Note: the PDK is modified. The flow below ran on IHP SG13G2 with a modified .lib file, in which the cells' delays, pin capacitances and power were randomly rescaled. The results are therefore not those of the original IHP SG13G2. The other PDK files (.lef, .gds, wire RC) are unchanged.

--- config.mk ---
export PLATFORM = ihp-sg13g2
export DESIGN_NAME = wb_commit
export DESIGN_NICKNAME = d
export VERILOG_FILES = /design/src/rtl/wb_commit.sv
export SDC_FILE = /design/constraint.sdc
export NUM_CORES = 1
export LEC_CHECK = 0
export BUFFER_PORTS_ARGS = -buffer_cell sg13g2_buf_1
export CAP_MARGIN = 40
export CORE_ASPECT_RATIO = 0.9
export CORE_UTILIZATION = 45
export CTS_CLUSTER_SIZE = 6
export DETAILED_ROUTE_END_ITERATION = 8
export LIB_FILES = /design/modified/sg13g2_stdcell_typ_1p20V_25C.lib
export PLACE_DENSITY = 0.78
export SLEW_MARGIN = 20
export SYNTH_ARGS = -nofsm -noshare
export SYNTH_HDL_FRONTEND = slang
export SYNTH_SLANG_ARGS = --single-unit
--- constraint.sdc ---
create_clock -name clk -period 2 [get_ports clk]
set_clock_uncertainty 0.05 [all_clocks]
set_input_delay 0.2 -clock clk [delete_from_list [all_inputs] [get_ports clk]]
set_output_delay 0.2 -clock clk [all_outputs]
set_load 0.005 [all_outputs]
--- src/rtl/wb_commit.sv ---
`default_nettype none
// ============================================================================
// Module      : wb_commit
// Description : Writeback/commit stage. Accepts at most one completed result
//               per cycle from the LSU (priority) or the ALU, registers it
//               toward the register file and the scoreboard release port,
//               and on a taken branch/jump issues a one-cycle PC redirect
//               followed by a timed flush during which results are drained.
//               Optional feature macro: WB_BYPASS_EN (adds the combinational
//               byp_valid / byp_rd / byp_data forwarding outputs).
// Revision    : 1.0 - initial release
// ============================================================================
module wb_commit #(
    parameter int XLEN         = 32,
    parameter int FLUSH_CYCLES = 2
) (
    input  logic            clk,
    input  logic            rst,
    // ALU completion port
    input  logic            alu_valid,
    input  logic [XLEN-1:0] alu_result,
    input  logic [4:0]      alu_rd,
    input  logic [XLEN-1:0] alu_target,
    input  logic            alu_target_valid,
    output logic            alu_ok,
    // LSU completion port
    input  logic            lsu_valid,
    input  logic [XLEN-1:0] lsu_data,
    input  logic [4:0]      lsu_rd,
    output logic            lsu_ok,
    // Register file write port
    output logic            rf_we,
    output logic [4:0]      rf_waddr,
    output logic [XLEN-1:0] rf_wdata,
    // Scoreboard release
    output logic            rel_valid,
    output logic [4:0]      rel_rd,
    // Redirect / flush
    output logic [XLEN-1:0] target_o,
    output logic            target_valid_o,
    output logic            flush_o
`ifdef WB_BYPASS_EN
    ,
    output logic            byp_valid,
    output logic [4:0]      byp_rd,
    output logic [XLEN-1:0] byp_data
`endif
);

    // Two-state controller: normal commit or draining wrong-path results
    localparam logic [0:0] c_ST_RUN   = 1'b0;
    localparam logic [0:0] c_ST_FLUSH = 1'b1;

    // Flush length as loaded into the 4-bit down-counter (legal range 1..15)
    localparam logic [3:0] c_FLUSH_LOAD = 4'(FLUSH_CYCLES);

    logic [0:0]      r_state;
    logic [3:0]      r_cnt;

    logic            w_in_run;
    logic            w_acc_lsu;
    logic            w_acc_alu;
    logic            w_acc;
    logic [4:0]      w_acc_rd;
    logic [XLEN-1:0] w_acc_data;
    logic            w_redirect;

    assign w_in_run = (r_state == c_ST_RUN);

    // Handshake and selection of the entry committed this cycle.
    // LSU entries are always older, so they win; in FLUSH both sides are
    // simply drained. Nothing is consumed while reset is held.
    always_comb begin
        lsu_ok     = lsu_valid & ~rst;
        alu_ok     = alu_valid & ~rst & (~w_in_run | ~lsu_valid);

        w_acc_lsu  = w_in_run & lsu_ok;
        w_acc_alu  = w_in_run & alu_ok;
        w_acc      = w_acc_lsu | w_acc_alu;

        w_acc_rd   = w_acc_lsu ? lsu_rd   : alu_rd;
        w_acc_data = w_acc_lsu ? lsu_data : alu_result;

        // A redirect only counts when its carrier is actually committed
        w_redirect = w_acc_alu & alu_target_valid;
    end

`ifdef WB_BYPASS_EN
    // Same-cycle forwarding copy of the committing entry; x0 is never forwarded
    always_comb begin
        byp_valid = w_acc & (w_acc_rd != 5'd0);
        byp_rd    = w_acc_rd;
        byp_data  = w_acc_data;
    end
`else
    // Without bypass, consumers observe results only through the register file
`endif

    // Control FSM: enter FLUSH on a committed redirect, count down, resume RUN
    always_ff @(posedge clk or posedge rst) begin
        if (rst) begin
            r_state <= c_ST_RUN;
            r_cnt   <= 4'd0;
            flush_o <= 1'b0;
        end else begin
            case (r_state)
                c_ST_RUN: begin
                    if (w_redirect) begin
                        r_state <= c_ST_FLUSH;
                        r_cnt   <= c_FLUSH_LOAD;
                        flush_o <= 1'b1;
                    end else begin
                        flush_o <= 1'b0;
                    end
                end
                c_ST_FLUSH: begin
                    // The count holds the number of flush cycles still to run
                    // including the current one; the last one returns to RUN.
                    if (r_cnt <= 4'd1) begin
                        r_state <= c_ST_RUN;
                        r_cnt   <= 4'd0;
                        flush_o <= 1'b0;
                    end else begin
                        r_cnt   <= r_cnt - 4'd1;
                        flush_o <= 1'b1;
                    end
                end
                default: begin
                    r_state <= c_ST_RUN;
                    r_cnt   <= 4'd0;
                    flush_o <= 1'b0;
                end
            endcase
        end
    end

    // Writeback register: one-cycle strobes, address/data hold when idle
    always_ff @(posedge clk or posedge rst) begin
        if (rst) begin
            rf_we     <= 1'b0;
            rf_waddr  <= 5'd0;
            rf_wdata  <= '0;
            rel_valid <= 1'b0;
            rel_rd    <= 5'd0;
        end else if (w_acc) begin
            // x0 is never written but is still released in the scoreboard
            rf_we     <= (w_acc_rd != 5'd0);
            rf_waddr  <= w_acc_rd;
            rf_wdata  <= w_acc_data;
            rel_valid <= 1'b1;
            rel_rd    <= w_acc_rd;
        end else begin
            rf_we     <= 1'b0;
            rel_valid <= 1'b0;
        end
    end

    // Redirect register: target captured with a single-cycle strobe
    always_ff @(posedge clk or posedge rst) begin
        if (rst) begin
            target_o       <= '0;
            target_valid_o <= 1'b0;
        end else begin
            target_valid_o <= w_redirect;
            if (w_redirect) begin
                target_o <= alu_target;
            end
        end
    end

endmodule
`default_nettype wire
--- ihp-sg13g2_excerpts/config.mk ---
# Some lines of ihp-sg13g2/config.mk
# A value set with ?= is a default, which the design's own settings replace.
export DONT_USE_CELLS += \
sg13g2_lgcp_1 \
sg13g2_sighold \
sg13g2_slgcp_1 \
sg13g2_dfrbp_2
export IO_PLACER_V ?= Metal2
export IO_PLACER_H ?= Metal3
export CORE_MARGIN ?= 17.5
export PLACE_DENSITY ?= 0.65
export MIN_ROUTING_LAYER    ?= Metal2
export MAX_ROUTING_LAYER    ?= Metal5
--- ihp-sg13g2_excerpts/tech.lef ---
# Some lines of ihp-sg13g2/lef/sg13g2_tech.lef
LAYER Metal1
  TYPE ROUTING ;
  DIRECTION HORIZONTAL ;
  PITCH 0.42 ;
  WIDTH 0.16 ;
END Metal1
LAYER Metal2
  TYPE ROUTING ;
  DIRECTION VERTICAL ;
  PITCH 0.48 ;
  WIDTH 0.20 ;
END Metal2
LAYER Metal3
  TYPE ROUTING ;
  DIRECTION HORIZONTAL ;
  PITCH 0.42 ;
  WIDTH 0.20 ;
END Metal3
LAYER Metal4
  TYPE ROUTING ;
  DIRECTION VERTICAL ;
  PITCH 0.48 ;
  WIDTH 0.20 ;
END Metal4
LAYER Metal5
  TYPE ROUTING ;
  DIRECTION HORIZONTAL ;
  PITCH 0.42 ;
  WIDTH 0.20 ;
END Metal5
# Some lines of ihp-sg13g2/lef/sg13g2_stdcell.lef
SITE CoreSite
  CLASS CORE ;
  SIZE 0.48 BY 3.78 ;
END CoreSite
--- ihp-sg13g2_excerpts/setRC.tcl ---
# Some lines of ihp-sg13g2/setRC.tcl
# kohm/um and pF/um, for estimates until the routed wires are extracted.
set_layer_rc -layer Metal2 -resistance 2.53519E-03 -capacitance 1.69121E-04
set_layer_rc -layer Metal3 -resistance 1.54329E-03 -capacitance 1.82832E-04
set_layer_rc -layer Metal4 -resistance 6.31424E-04 -capacitance 1.66454E-04
set_layer_rc -layer Metal5 -resistance 6.84051E-04 -capacitance 8.57431E-05
set_wire_rc -signal -resistance 2.07259E-03 -capacitance 1.73072E-04
set_wire_rc -clock -resistance 2.48603E-03 -capacitance 1.44812E-04
--- ihp-sg13g2_excerpts/modified/cells.lib ---
/* modified .lib (not the original values) */
/* An excerpt, not the whole library; the values are the modified ones that the flow read. Cells:
   for some kinds of gate, the type with the most total area after synthesis of the first run. It
   also covers part of the worst setup path after layout of the first run. Delay tables are given
   for some arcs of that path, cut to the rows and columns near its slews and loads. Of an arc's
   conditions, only those that set its delay on the path are kept. Further tables are examples, with
   their first few index points only. Everything else is left out. */
/* /design/modified/sg13g2_stdcell_typ_1p20V_25C.lib (modified) */
library (sg13g2_stdcell_typ_1p20V_25C) {
  delay_model : table_lookup;
  capacitive_load_unit (1,pf);
  leakage_power_unit : "1pW";
  time_unit : "1ns";
  voltage_unit : "1V";
  nom_voltage : 1.2;
  power_lut_template (POWER_7x7ds1) {
    variable_1 : input_transition_time;
    variable_2 : total_output_net_capacitance;
  }
  lu_table_template (TIMING_DELAY_7x7ds1) {
    variable_1 : input_net_transition;
    variable_2 : total_output_net_capacitance;
  }
  power_lut_template (passive_POWER_7x1ds1) {
    variable_1 : input_transition_time;
  }
  cell (sg13g2_a22oi_1) {
    area : 10.8486;
    cell_leakage_power : 56.9346;
    pin (Y) {
      direction : "output";
      function : "!((A1*A2)+(B1*B2))";
      timing () {
        related_pin : "A1";
        timing_sense : negative_unate;
        timing_type : combinational;
        cell_rise (TIMING_DELAY_7x7ds1) {
          index_1 ("0.0186, 0.0966");
          index_2 ("0.001, 0.0234, 0.039");
          values ( \
            "0.0573198, 0.196683, 0.292285", \
            "0.0869497, 0.231987, 0.327985" \
          );
        }
      }
      internal_power () {
        related_pin : "B2";
        rise_power (POWER_7x7ds1) {
          index_1 ("0.0186, 0.0966, 0.174");
          index_2 ("0.001, 0.0234, 0.039");
          values ( \
            "0.00183103, 0.00200393, 0.00199558", \
            "0.00164366, 0.00184393, 0.00188668", \
            "0.00168074, 0.0018302, 0.00182416" \
          );
        }
      }
    }
    pin (A1) {
      direction : "input";
      capacitance : 0.00229667;
      rise_capacitance : 0.00227962;
      fall_capacitance : 0.00231372;
    }
    pin (A2) {
      direction : "input";
      capacitance : 0.00229081;
      rise_capacitance : 0.00232882;
      fall_capacitance : 0.0022528;
    }
    pin (B1) {
      direction : "input";
      capacitance : 0.00224802;
      rise_capacitance : 0.00234954;
      fall_capacitance : 0.00214652;
    }
    pin (B2) {
      direction : "input";
      capacitance : 0.00223139;
      rise_capacitance : 0.0022783;
      fall_capacitance : 0.00218448;
    }
  }
  cell (sg13g2_and2_1) {
    area : 9.072;
    cell_leakage_power : 99.0792;
    pin (X) {
      direction : "output";
      function : "(A*B)";
      timing () {
        related_pin : "A";
        timing_sense : positive_unate;
        timing_type : combinational;
        cell_rise (TIMING_DELAY_7x7ds1) {
          index_1 ("0.0186, 0.0966");
          index_2 ("0.001, 0.0234, 0.039");
          values ( \
            "0.0729272, 0.14859, 0.196664", \
            "0.108336, 0.18507, 0.233059" \
          );
        }
      }
    }
    pin (A) {
      direction : "input";
      capacitance : 0.00236458;
      rise_capacitance : 0.00236626;
      fall_capacitance : 0.00236289;
    }
    pin (B) {
      direction : "input";
      capacitance : 0.00235859;
      rise_capacitance : 0.00240823;
      fall_capacitance : 0.00230895;
    }
  }
  cell (sg13g2_buf_1) {
    area : 7.2576;
    cell_leakage_power : 54.0553;
    pin (X) {
      direction : "output";
      function : "A";
      timing () {
        related_pin : "A";
        timing_sense : positive_unate;
        timing_type : combinational;
        cell_rise (TIMING_DELAY_7x7ds1) {
          index_1 ("0.0186, 0.0966");
          index_2 ("0.039, 0.0648, 0.108");
          values ( \
            "0.179547, 0.260825, 0.396595", \
            "0.217949, 0.2991, 0.435077" \
          );
        }
      }
    }
    pin (A) {
      direction : "input";
      capacitance : 0.00192388;
      rise_capacitance : 0.00194882;
      fall_capacitance : 0.00189894;
    }
  }
  cell (sg13g2_dfrbpq_1) {
    area : 48.9888;
    cell_leakage_power : 321.625;
    pin (Q) {
      direction : "output";
      function : "IQ";
      timing () {
        related_pin : "CLK";
        timing_sense : non_unate;
        timing_type : rising_edge;
        cell_fall (TIMING_DELAY_7x7ds1) {
          index_1 ("0.0186, 0.0966");
          index_2 ("0.001, 0.0234, 0.039, 0.0648");
          values ( \
            "0.131142, 0.17775, 0.207171, 0.25573", \
            "0.16311, 0.209825, 0.239363, 0.287896" \
          );
        }
      }
    }
    pin (CLK) {
      direction : "input";
      capacitance : 0.00221574;
      rise_capacitance : 0.00237548;
      fall_capacitance : 0.00202938;
      internal_power () {
        rise_power (passive_POWER_7x1ds1) {
          index_1 ("0.0186, 0.0966");
          values ( \
            "0.0124829, 0.0120464" \
          );
        }
      }
    }
    pin (D) {
      direction : "input";
      capacitance : 0.0011357;
      rise_capacitance : 0.00112762;
      fall_capacitance : 0.00114378;
    }
    pin (RESET_B) {
      direction : "input";
      capacitance : 0.00406933;
      rise_capacitance : 0.00407727;
      fall_capacitance : 0.0040627;
    }
    ff (IQ,IQN) {
      clear : "RESET_B'";
      clocked_on : "CLK";
      next_state : "D";
    }
  }
  cell (sg13g2_inv_1) {
    area : 5.4432;
    cell_leakage_power : 47.2524;
    pin (Y) {
      direction : "output";
      function : "!(A)";
    }
    pin (A) {
      direction : "input";
      capacitance : 0.00217926;
      rise_capacitance : 0.00221859;
      fall_capacitance : 0.00213994;
    }
  }
  cell (sg13g2_inv_4) {
    area : 10.8864;
    pin (Y) {
      direction : "output";
      function : "!(A)";
      timing () {
        related_pin : "A";
        timing_sense : negative_unate;
        timing_type : combinational;
        cell_rise (TIMING_DELAY_7x7ds1) {
          index_1 ("0.174, 0.3294, 0.6408");
          index_2 ("0.001, 0.0936, 0.156");
          values ( \
            "0.0330347, 0.139496, 0.183435", \
            "0.0399804, 0.184608, 0.239951", \
            "0.0476397, 0.249833, 0.324671" \
          );
        }
      }
    }
    pin (A) {
      direction : "input";
      capacitance : 0.00852804;
      rise_capacitance : 0.00868095;
      fall_capacitance : 0.00837505;
    }
  }
  cell (sg13g2_mux2_1) {
    area : 18.144;
    cell_leakage_power : 137.95;
    pin (X) {
      direction : "output";
      function : "(!S*A0)+(S*A1)";
      timing () {
        related_pin : "S";
        timing_sense : negative_unate;
        timing_type : combinational;
        when : "(A0 * !A1)";
        cell_fall (TIMING_DELAY_7x7ds1) {
          index_1 ("0.0966, 0.174, 0.3294");
          index_2 ("0.001, 0.0234, 0.039");
          values ( \
            "0.20811, 0.287976, 0.331838", \
            "0.233852, 0.313575, 0.357617", \
            "0.270776, 0.350613, 0.394534" \
          );
        }
      }
      internal_power () {
        related_pin : "S";
        rise_power (POWER_7x7ds1) {
          index_1 ("0.0186, 0.0966, 0.174");
          index_2 ("0.001, 0.0234");
          values ( \
            "0.0111644, 0.0116326", \
            "0.0110521, 0.0114965", \
            "0.0110137, 0.011371" \
          );
        }
      }
    }
    pin (A0) {
      direction : "input";
      capacitance : 0.00216883;
      rise_capacitance : 0.00220195;
      fall_capacitance : 0.0021357;
    }
    pin (A1) {
      direction : "input";
      capacitance : 0.00225;
      rise_capacitance : 0.00228298;
      fall_capacitance : 0.00221701;
    }
    pin (S) {
      direction : "input";
      capacitance : 0.00393924;
      rise_capacitance : 0.00397534;
      fall_capacitance : 0.00390314;
    }
  }
  cell (sg13g2_nand2_1) {
    area : 7.2576;
    cell_leakage_power : 44.6851;
    pin (Y) {
      direction : "output";
      function : "!(A*B)";
    }
    pin (A) {
      direction : "input";
      capacitance : 0.00282821;
      rise_capacitance : 0.00286909;
      fall_capacitance : 0.00278734;
    }
    pin (B) {
      direction : "input";
      capacitance : 0.00291856;
      rise_capacitance : 0.00303411;
      fall_capacitance : 0.002803;
    }
  }
  cell (sg13g2_nand3_1) {
    area : 9.072;
    pin (Y) {
      direction : "output";
      function : "!(A*B*C)";
      timing () {
        related_pin : "B";
        timing_sense : negative_unate;
        timing_type : combinational;
        cell_fall (TIMING_DELAY_7x7ds1) {
          index_1 ("0.0186, 0.0966, 0.174");
          index_2 ("0.0234, 0.039");
          values ( \
            "0.220712, 0.329523", \
            "0.260986, 0.370346", \
            "0.297895, 0.409164" \
          );
        }
      }
    }
    pin (A) {
      direction : "input";
      capacitance : 0.00282217;
      rise_capacitance : 0.00285743;
      fall_capacitance : 0.00278692;
    }
    pin (B) {
      direction : "input";
      capacitance : 0.0029493;
      rise_capacitance : 0.00305261;
      fall_capacitance : 0.00284599;
    }
    pin (C) {
      direction : "input";
      capacitance : 0.00291959;
      rise_capacitance : 0.00303825;
      fall_capacitance : 0.00280093;
    }
  }
  cell (sg13g2_nor2_2) {
    area : 10.8864;
    pin (Y) {
      direction : "output";
      function : "!(A+B)";
      timing () {
        related_pin : "A";
        timing_sense : negative_unate;
        timing_type : combinational;
        cell_rise (TIMING_DELAY_7x7ds1) {
          index_1 ("0.0186, 0.0966, 0.174");
          index_2 ("0.001, 0.0234, 0.039");
          values ( \
            "0.0484554, 0.13063, 0.186419", \
            "0.0771556, 0.168385, 0.225153", \
            "0.0917462, 0.197698, 0.257777" \
          );
        }
      }
    }
    pin (A) {
      direction : "input";
      capacitance : 0.00446856;
      rise_capacitance : 0.00443335;
      fall_capacitance : 0.00450376;
    }
    pin (B) {
      direction : "input";
      capacitance : 0.00431533;
      rise_capacitance : 0.00442836;
      fall_capacitance : 0.00420228;
    }
  }
  cell (sg13g2_nor2b_1) {
    area : 9.072;
    cell_leakage_power : 95.0883;
    pin (Y) {
      direction : "output";
      function : "!(A+!B_N)";
    }
    pin (A) {
      direction : "input";
      capacitance : 0.00225108;
      rise_capacitance : 0.00230798;
      fall_capacitance : 0.00219418;
    }
    pin (B_N) {
      direction : "input";
      capacitance : 0.00174477;
      rise_capacitance : 0.00176802;
      fall_capacitance : 0.00172152;
    }
  }
  cell (sg13g2_o21ai_1) {
    area : 9.072;
    cell_leakage_power : 87.3816;
    pin (Y) {
      direction : "output";
      function : "!((A1+A2)*B1)";
      timing () {
        related_pin : "A1";
        timing_sense : negative_unate;
        timing_type : combinational;
        cell_rise (TIMING_DELAY_7x7ds1) {
          index_1 ("0.0186, 0.0966, 0.174");
          index_2 ("0.001, 0.0234");
          values ( \
            "0.0661731, 0.221391", \
            "0.0943948, 0.253472", \
            "0.112745, 0.280927" \
          );
        }
      }
    }
    pin (A1) {
      direction : "input";
      capacitance : 0.00296696;
      rise_capacitance : 0.00304848;
      fall_capacitance : 0.00288545;
    }
    pin (A2) {
      direction : "input";
      capacitance : 0.00293973;
      rise_capacitance : 0.00310424;
      fall_capacitance : 0.00277522;
    }
    pin (B1) {
      direction : "input";
      capacitance : 0.00282447;
      rise_capacitance : 0.00290367;
      fall_capacitance : 0.00274528;
    }
  }
  cell (sg13g2_or4_1) {
    area : 14.5152;
    cell_leakage_power : 79.4298;
    pin (X) {
      direction : "output";
      function : "(A+B+C+D)";
      timing () {
        related_pin : "A";
        timing_sense : positive_unate;
        timing_type : combinational;
        cell_rise (TIMING_DELAY_7x7ds1) {
          index_1 ("0.0186, 0.0966, 0.174");
          index_2 ("0.001, 0.0234");
          values ( \
            "0.0533645, 0.108381", \
            "0.0873977, 0.142293", \
            "0.110915, 0.166786" \
          );
        }
      }
    }
    pin (A) {
      direction : "input";
      capacitance : 0.00219967;
      rise_capacitance : 0.00221087;
      fall_capacitance : 0.00218848;
    }
    pin (B) {
      direction : "input";
      capacitance : 0.00212258;
      rise_capacitance : 0.00215241;
      fall_capacitance : 0.00209275;
    }
    pin (C) {
      direction : "input";
      capacitance : 0.00209473;
      rise_capacitance : 0.00213806;
      fall_capacitance : 0.00205141;
    }
    pin (D) {
      direction : "input";
      capacitance : 0.00202495;
      rise_capacitance : 0.00211358;
      fall_capacitance : 0.00193631;
    }
  }
}
(results with the modified .lib)
Cells and area after synthesis of the first run, for the excerpt's cell types --
Cells by type:
- dfrbpq_1 | number 77, total area 3772.1 sq um
- a22oi_1 | number 68, total area 737.7 sq um
- mux2_1 | number 32, total area 580.6 sq um
- o21ai_1 | number 43, total area 390.1 sq um
- and2_1 | number 32, total area 290.3 sq um
- buf_1 | number 28, total area 203.2 sq um
- nand2_1 | number 10, total area 72.6 sq um
- nor2b_1 | number 7, total area 63.5 sq um
- or4_1 | number 3, total area 43.5 sq um
- inv_1 | number 5, total area 27.2 sq um
- nand3_1 | number 2, total area 18.1 sq um
- inv_4 | number 1, total area 10.9 sq um
- nor2_2 | number 1, total area 10.9 sq um
- other types (9) | number 16, total area 275.8 sq um
- total | number 325, total area 6496.6 sq um

Cell delays on the worst setup path of the routed design of the first run --
With extracted wires. A load is pins plus wire; the timer also models wire resistance, so a delay can differ from the table's value at that load.
Start of the path: path kind register to register, launch clock arrival 0.3511 ns
Arc by arc:
- dfrbpq_1 | timing arc CLK->Q, edges rise->fall, wire delay to the input 0.0000 ns, slew at the input 0.0355 ns, output load 0.0305 pF, arc delay 0.1979 ns
- nor2_2 | timing arc A->Y, edges fall->rise, wire delay to the input 0.0002 ns, slew at the input 0.0841 ns, output load 0.0081 pF, arc delay 0.1010 ns
- nand3_1 | timing arc B->Y, edges rise->fall, wire delay to the input 0.0001 ns, slew at the input 0.0676 ns, output load 0.0265 pF, arc delay 0.2677 ns
- inv_4 | timing arc A->Y, edges fall->rise, wire delay to the input 0.0004 ns, slew at the input 0.2736 ns, output load 0.0309 pF, arc delay 0.0795 ns
- buf_1 | timing arc A->X, edges rise->rise, wire delay to the input 0.0006 ns, slew at the input 0.0672 ns, output load 0.0428 pF, arc delay 0.2150 ns
- mux2_1 | timing arc S->X, edges rise->fall, wire delay to the input 0.0008 ns, slew at the input 0.2028 ns, output load 0.0044 pF, arc delay 0.2529 ns
End of the path: arrival 1.4673 ns, required time 2.1998 ns, slack 0.7326 ns

(results with the modified .lib)
==> results of run 1 <==
[power groups by stage]
stage | Clock (uW) | Sequential [uW] | Combinational, uW
global placement | 0 | 2870 | 515
CTS | 883 | 2860 | 589
floorplan | 0 | 2870 | 265
detailed placement | 0 | 2880 | 530
global route | 938 | 2890 | 663
finish | 866 | 2870 | 591
[worst min-delay path by stage]
stage	cells after the start	endpoint	from	slack (ps)
2_1_floorplan	2	rf_wdata[0]	rf_wdata[0]	190
4_1_cts	2	target_o[2]	alu_target[2]	0.2
6_report	3	rf_wdata[6]	lsu_data[6]	10
5_1_grt	3	rf_wdata[6]	lsu_data[6]	0.7
3_3_place_gp	2	rf_wdata[0]	rf_wdata[0]	200
3_5_place_dp	2	rf_wdata[0]	rf_wdata[0]	200
[layer usage]
layer,vias to the layer above,global-route usage,share of wire
Metal5,-,0,0
Metal4,0,0.00383,0.030
Metal3,81,0.143,0.43
Metal2,1625,0.256,0.54
Metal1,1826,-,-
[per-stage QoR]
step | hold slack [ps] | util | total power [uW] | instance area (um2) | std cells
5_1_grt | 0.650 | 0.669 | 4490 | 9260 | 612
3_3_place_gp | 204 | 0.569 | 3390 | 7880 | 533
6_report | 9.68 | 0.669 | 4320 | 9260 | 612
3_5_place_dp | 205 | 0.569 | 3410 | 7880 | 533
4_1_cts | 0.224 | 0.667 | 4330 | 9230 | 610
2_1_floorplan | 191 | - | 3130 | 6500 | 325
[cell families (layout without fill, tap and decap cells)]
family                 Yosys count  in the layout  share of synthesized area
AOI/OAI and AO/OA              115            115                      0.180
buffers and inverters           38            325                     0.0617
DFF                             77             77                      0.581
muxes                           32             32                     0.0894
and+or+nand+nor                 63             63                     0.0885
[area by class of cell]
cell class                 instances  area share
timing repair buffer             299       0.292
clock buffer                      20      0.0453
inverter                           6     0.00411
multi-input combinational        210       0.251
sequential                        77       0.407
[state kept, by name, summed over array words and instances (netlist names)]
name / flops
target_valid_o: 1
r_state: 1
rel_valid: 1
rf_wdata: 32
target_o: 32
r_cnt: 4
rf_we: 1
rel_rd: 5
[synthesized netlist by cell type]
library cell | number | area (um2)
sg13g2_inv_4 | 1 | 10.9
sg13g2_buf_16 | 3 | 136
sg13g2_or4_1 | 3 | 43.5
sg13g2_a21o_1 | 1 | 12.7
sg13g2_nor3_1 | 2 | 18.1
sg13g2_mux2_1 | 32 | 581
sg13g2_a22oi_1 | 68 | 738
sg13g2_o21ai_1 | 43 | 390
sg13g2_and2_1 | 32 | 290
sg13g2_nand2_1 | 10 | 72.6
sg13g2_inv_1 | 5 | 27.2
sg13g2_buf_1 | 28 | 203
sg13g2_nor2_1 | 2 | 14.5
sg13g2_nor2_2 | 1 | 10.9
sg13g2_dfrbpq_1 | 77 | 3770
sg13g2_nor2b_1 | 7 | 63.5
sg13g2_a21oi_1 | 3 | 27.2
sg13g2_buf_8 | 1 | 23.6
sg13g2_nand3_1 | 2 | 18.1
sg13g2_nor2b_2 | 1 | 12.7
sg13g2_and3_1 | 1 | 12.7
sg13g2_nand2b_1 | 2 | 18.1
[repair_timing]
action                                  in CTS  in global routing
endpoints found under the setup margin       0                  0
hold endpoints to repair                    57                  2
hold buffers                                57                  2
[worst max-delay path, stage by stage, from the launching register on]
cell,delay (ps)
sg13g2_dfrbpq_1,200
sg13g2_nor2_2,100
sg13g2_nand3_1,270
sg13g2_inv_4,80
sg13g2_buf_1,220
sg13g2_mux2_1,250
==> results.txt, run 1 <==
* Result of the run: finished, violations left
- The final reports fail on max-fanout violations.
- Part of the Yosys area used for sequential elements: 0.581
* Slew Limit Fails: 0
- Clock-pin slew was measured on the worst setup and hold paths at roughly 40 ps.
- For this run, the number of Yosys warnings is 1.
- Detailed routing inserted a total of 3532 vias.
* Share of the clock period used by the worst path after layout: 0.634
- The critical path is of the register to register type.
- Clock network latency to the later pin of the worst-skew pair: between 300 and 400 ps
- Leading cell types in the layout, fill and taps excluded: sg13g2_buf_1, sg13g2_dfrbpq_1, sg13g2_a22oi_1
- Number of global-route vias before repair: 3800
- FF+latch count, synth: between 70 and 80
* Critical path startpoint category: register
- The number of antenna violations at the first check in global routing was 0.
- Dpl ws: 393 ps
- Terminus of the critical flop-to-flop path: target_o[28]
- Along the worst path, the maximum fanout reaches 8.
- In this run the tightest slew margin relative to its limit is 0.878.
- Number of DRC markers after the initial detailed-route iteration: 133
- Each instance of the synthesized netlist takes up on average approximately 20 um2.
- Weighted congestion at the end of routability-driven global placement: 0.570
- Switching component of the power: roughly 730 uW
- Areal power density over the cells: 467 nW/um2
- Internal power of the cells: ~3600 uW
- Of the total power, registers draw 0.663.
- Top achievable clock speed: 789 MHz
- Unrepaired setup endpoints after global routing: no
* Inserted Diodes: 0
* Worst reg-to-reg path cell count: 5
- Category of the worst setup path capture point: register
- The die is between 100 and 150 um tall.
- Min cycle time layout: ~1300 ps
- Chip width: 162 um
* H-tree depth: 4
* Area added between synthesis and finish: 42.5%
- Fraction of power consumed by combinational cells: 0.137
- Max-cap violations: 0
- Root buffer selected by CTS: sg13g2_buf_4
- Counting every sink on the clock net gives 77.
- After detailed routing, the number of remaining DRC violations is 0.
- The library cell used most frequently in the layout, excluding fill and tap cells, is sg13g2_buf_1.
- Routed wire length: 17.2 mm
- Metal2 WL: 9.35 mm
- The net count of the finished layout is 722.
- Ratio of cells with drive above 1 in the final layout: 0.0376
* Maximum VDD drop: between 0.01 and 0.015 V
- The share of total power dissipated in the clock network is 0.200.
* Starting utilization of the core area: 0.470
- Drt wl/cell: 28.1 um
* Vias per Instance: 5.77
- Worst reg2reg path startpoint: r_state
* Leftover overflow at the end of global routing: 0
- Port buffering added 190 buffers.
- Number of gates given a new drive strength after cts: 0
* Arrival time worst endpoint: approximately 1500 ps
- Max-fanout violation count: 1
- Number of iterations in the first detailed-routing pass: 4
- In the final timing run, aggregate negative setup slack is 0 ps.
- Synthesized instance count: 325
- Fill cell total of the finished layout: 650
* Number of rows in the core area: 29
* Mapped Area: 6500 um2
- In this run the static leakage power is 0.172 uW.
- Setup slack on the critical path of the routed design comes to 733 ps.
- TritonCTS created 17 clock buffers.
- Global-route wire length before repair: 26.4 mm
- Once detailed placement completed, the half-perimeter wirelength came to 13.4 mm.
- CTS Buffer Depth: 2
- STA puts the critical path data required time at 2200 ps.
- The die covers 24100 um2.
- The worst hold path belongs to the class primary input to register.
- Worst Setup SP: r_state
- Area of the multi-input gates: around 2300 um2
- In this run the standard cell core region covers 13800 um2.
* Post-route ant nets: 0
- TritonCTS built the clock tree.
* Register-to-register setup slack: 730 ps
- Synthesis produced a netlist with a net count of 436.
- IO Count: 191
- All-layer global routing usage: 0.0970
* Sum of Metal3 wire segment lengths after detailed routing: 7.31 mm
- Amount of wire on Metal4 after detailed routing: 523 um
- # Taps: 0
* Netlist cell types: 22
* End of the critical path: target_o[28]
- Net switching fraction of the power: 0.169
* Final setup violation count: 0
- Count of endpoints failing hold in the final timing report: 0
* Setup Buffers After CTS: 0
- At the pin with the least slew margin, the transition time is 305 ps.
- Entering global routing, the biggest net connects 17 pins.
* Area of all sequential standard cells: 3770 um2
(Power assumes the default switching activity.)
==> run 2: changes to the inputs <==
ABC_AREA = 1   (was unset)
clock period = 1.3 ns   (was 2 ns; I/O delays follow)
(results with the modified .lib)
==> results.txt, run 2 <==
* Leading cell types in the layout, fill and taps excluded: sg13g2_buf_1, sg13g2_dlygate4sd3_1, sg13g2_dfrbpq_1 (was sg13g2_buf_1, sg13g2_dfrbpq_1, sg13g2_a22oi_1)
- Worst Setup Path Type: register to output port (was register to register)
- The I/O pin total came to 191 (unchanged).
- Height of the die: 149 um (about the same)
- The most common library cell in the layout ignoring fill and taps was sg13g2_buf_1 (unchanged).
* Number of iterations in the first detailed-routing pass: 4 (unchanged)
* Metal3 global-route usage: 0.137 (was 0.143)
- Number of DRC markers after the initial detailed-route iteration: 241 (was 133)
- The critical path's largest stage delay is 170 ps (was 270 ps).
* Min cycle time layout: 1210 ps
- The worst-case hold path end point was rf_wdata[20] (was rf_wdata[6]).
- Avg Synthesized Cell Area: 16.4 um2 (was 20.0 um2)
* Area enclosed by the die boundary: 24100 um2 (about the same)
- Dividing the final minimum period by the clock period gives 0.927.
- Clock sinks: 77 (unchanged)
* Most crowded layer after global routing: Metal2 (unchanged)
* Port Buffer Count: 190 (unchanged)
* Root buffer selected by CTS: sg13g2_buf_4 (unchanged)
- Most numerous cell on the critical path: sg13g2_buf_1
- The start point of the critical path is r_state (unchanged).
- Register-to-register setup slack: 110 ps (was 730 ps)
- The number of max-fanout violations in the final report came to 1 (unchanged).
- The via count of the first global-routing pass came to 3690 (was 3800).
- The count of standard-cell rows is 29 (unchanged).
- Critical-path cell with the highest stage delay: sg13g2_dfrbpq_1 (was sg13g2_nand3_1)
- Sum of net half-perimeters after detailed placement: 12.8 mm (was 13.4 mm)
- Terminus of the critical flop-to-flop path: rf_wdata[26] (was target_o[28])
- Result of the run: finished, violations left (unchanged).
- # Taps: 0 (unchanged)
- Clock tree from TritonCTS: built (unchanged)
- Post-route ant nets: 0 (unchanged)
* Core Box Area: 13800 um2 (unchanged)
* Cell chain of the critical path: buf_1 -> nor2_2 -> nor3_1 -> buf_1 (was nor2_2 -> nand3_1 -> inv_4 -> buf_1 -> mux2_1)
- The total negative setup slack came to 0 ps (unchanged).
- Count of endpoints failing hold in the final timing report: 0 (unchanged)
* Number of antenna violations at the first check in global routing: 0 (unchanged)
- Top flip-flop cell by instance count after synthesis: sg13g2_dfrbpq_1 (unchanged)
- The data required time at the worst endpoint came to 1120 ps (was 2200 ps).
- Fraction of power consumed by combinational cells: 0.186 (was 0.137)
- The depth of the worst hold-timing path is 4 (was 3).
- The clock slew seen by the registers of the worst setup and hold paths is 40 ps (about the same).
- Weighted congestion at the end of routability-driven global placement: 0.547 (was 0.570)
- DR DRC count: 0 (unchanged)
* Net Count, Synth: 507 (was 436)
* Commonest cells post-synth: sg13g2_dfrbpq_1, sg13g2_o21ai_1, sg13g2_inv_1, sg13g2_nand2_1, sg13g2_nor2_1 (was sg13g2_dfrbpq_1, sg13g2_a22oi_1, sg13g2_o21ai_1, sg13g2_and2_1, sg13g2_mux2_1)
- Number of buffers inserted during clock tree synthesis: 17 (unchanged)
- The number of cells produced by synthesis came to 396 (was 325).
* H-tree depth: 4 (unchanged)
* Net switching fraction of the power: 0.200 (was 0.169)
- The post-synthesis instance area is 6500 um2 (about the same).
* Maximum VDD drop: 0.0132 V (was 0.0103 V)
- Ratio of cells with drive above 1 in the final layout: 0.0603 (was 0.0376)
* Switching component of the power: 1570 uW (was 733 uW)
* Most area-consuming cells after synthesis: sg13g2_dfrbpq_1, sg13g2_o21ai_1, sg13g2_a21oi_1 (was sg13g2_dfrbpq_1, sg13g2_a22oi_1, sg13g2_mux2_1)
- Actual slew at the worst max-slew pin: 230 ps (was 305 ps)
* Routed wire length: 17.6 mm (was 17.2 mm)
* Number of nets in the finished design: 823 (was 722)
- Arrival time worst endpoint: 1030 ps (was 1470 ps)
- The capturing element type of the critical path is an output port (was register).
* Inserted Diodes: 0 (unchanged)
- Max Fanout on Critical Path: 5 (was 8)
- The origin of the worst min-delay path was lsu_data[20] (was lsu_data[6]).
* Cell type with the highest aggregate area in the netlist: sg13g2_dfrbpq_1 (unchanged)
- Regs by FF count: rf_wdata x32, target_o x32, rel_rd x5 (unchanged)
- Metal4 capacity usage during global routing: 0.00230 (was 0.00383)
- The count of different cell masters after synthesis came to 19 (was 22).
- Violated checks: max-fanout violations (unchanged)
- The global-route wire length before repair was 26.1 mm (was 26.4 mm).
- Top achievable clock speed: 829 MHz
* Critical path startpoint category: register (unchanged)
* Metal2 capacity usage during global routing: 0.268 (was 0.256)
- The effective utilization at floorplan is 0.470 (about the same).
- Worst reg2reg path startpoint: r_state (unchanged)
- Share of the synthesized area in the top cell type: 0.580 (was 0.581)
* Max-cap violations: 0 (unchanged)
- Number of placed instances, taps included: 615 (was 533)
* Chip width: 162 um (about the same)
- The later-pin clock latency in the skew report was 350 ps (about the same).
- The via count came to 3786 (was 3532).
* Pin count of the biggest net entering global routing: 17 (unchanged)
* FF+latch count, synth: 77 (unchanged)
* Dominant cell by count in the synthesized netlist: sg13g2_dfrbpq_1 (unchanged)
- The average via count per standard cell came to 5.31 (was 5.77).
- The count of final max-slew check failures is 0 (unchanged).
* Non-filler instance count after layout: 713 (was 612)
* Area added between synthesis and finish: 48.2% (was 42.5%)
- The share of the yosys chip area belonging to registers was 0.580 (was 0.581).
- The number of cells on the worst reg-to-reg path came to 8 (was 5).
- The power density normalized to cell area was 813 nW/um2 (was 467 nW/um2).
* Final setup violation count: 0 (unchanged)
- Total leakage power: 0.167 uW (was 0.172 uW)
- The internal power is 6260 uW (was 3590 uW).
* Drt wl/cell: 24.7 um (was 28.1 um)
- Clock power frac: 0.168 (was 0.200)
- Top Family by Delay on Critical Path: buffers and inverters (was simple AND/OR/NAND/NOR gates)
* Proportion of power drawn by flip-flops and latches: 0.645 (was 0.663)
- Unrepaired setup endpoints after global routing: no (unchanged).
- WP buf/inv: 2 (unchanged)
- The worst min-delay path category is primary input to register (unchanged).
- The relative slew slack was 0.908 (was 0.878).
- The aggregate global routing overflow is 0 (unchanged).
* Number of synthesis warnings: 1 (unchanged)
- The global router's overall resource usage came to 0.0977 (was 0.0970).
- The maximum clock path buffer count came to 2 (unchanged).
-- run 2: power groups by stage --
stage / logic (uW) / registers (uW) / clock network, uW
CTS: 1430 / 5050 / 1350
global placement: 1260 / 5060 / 0
floorplan: 632 / 5060 / 0
finish: 1460 / 5060 / 1320
detailed placement: 1320 / 5080 / 0
global route: 1650 / 5120 / 1450
-- run 2: logic make-up (layout without fill, tap and decap cells) --
logic type | count (synthesis) | after routing | synth area share
compound gates | 111 | 111 | 0.156
xor+xnor | 1 | 1 | 0.00223
buf+inv | 74 | 391 | 0.0966
flops | 77 | 77 | 0.580
simple gates | 133 | 133 | 0.165
-- run 2: area by class of cell --
class	instances	area, um2
multi-input cells	245	2100
repair buffers	324	3080
fillers	635	4210
flip-flops and latches	77	3770
inverters	47	261
clock buffers	20	419
-- run 2: timing repair --
action | 4_1_cts | 5_1_grt
hold buffers | 74 | 3
setup buffers | 0 | 1
resized for setup | 0 | 3
hold endpoints to repair | 64 | 3
endpoints found under the setup margin | 0 | 12
-- run 2: metrics by stage --
step           power, uW  area [um2]  hold slack (ps)  setup slack (ps)   util
2_1_floorplan       5690        6510              157               260      -
3_3_place_gp        6320        7940              177               159  0.574
3_5_place_dp        6400        7940              182              90.3  0.574
4_1_cts             7830        9570            0.301              81.6  0.692
5_1_grt             8230        9630           -0.366              6.09  0.696
6_report            7830        9630             9.30              94.4  0.696
-- run 2: worst register-to-register path, delay by kind of cell, from the launching register on --
kind / cells / stage delay (ps)
AOI/OAI and AO/OA: 2 / 140
buffers and inverters: 3 / 430
and+or+nand+nor: 3 / 330
DFF: 1 / 160
-- run 2: worst max path at each step --
stage	endpoint	slack, ps	depth (start not counted)
2_1_floorplan	rel_rd[2]	260	6
3_3_place_gp	rf_wdata[22]	160	8
3_5_place_dp	rf_wdata[5]	90	8
4_1_cts	alu_ok	80	4
5_1_grt	rf_wdata[26]	6	8
6_report	alu_ok	90	4
-- run 2: metal layers --
layer / part of all wire / routed length, um / up-vias
Metal5: 0 / 0 / -
Metal4: 0.039 / 683 / 0
Metal3: 0.41 / 7160 / 126
Metal2: 0.56 / 9800 / 1702
Metal1: - / - / 1958
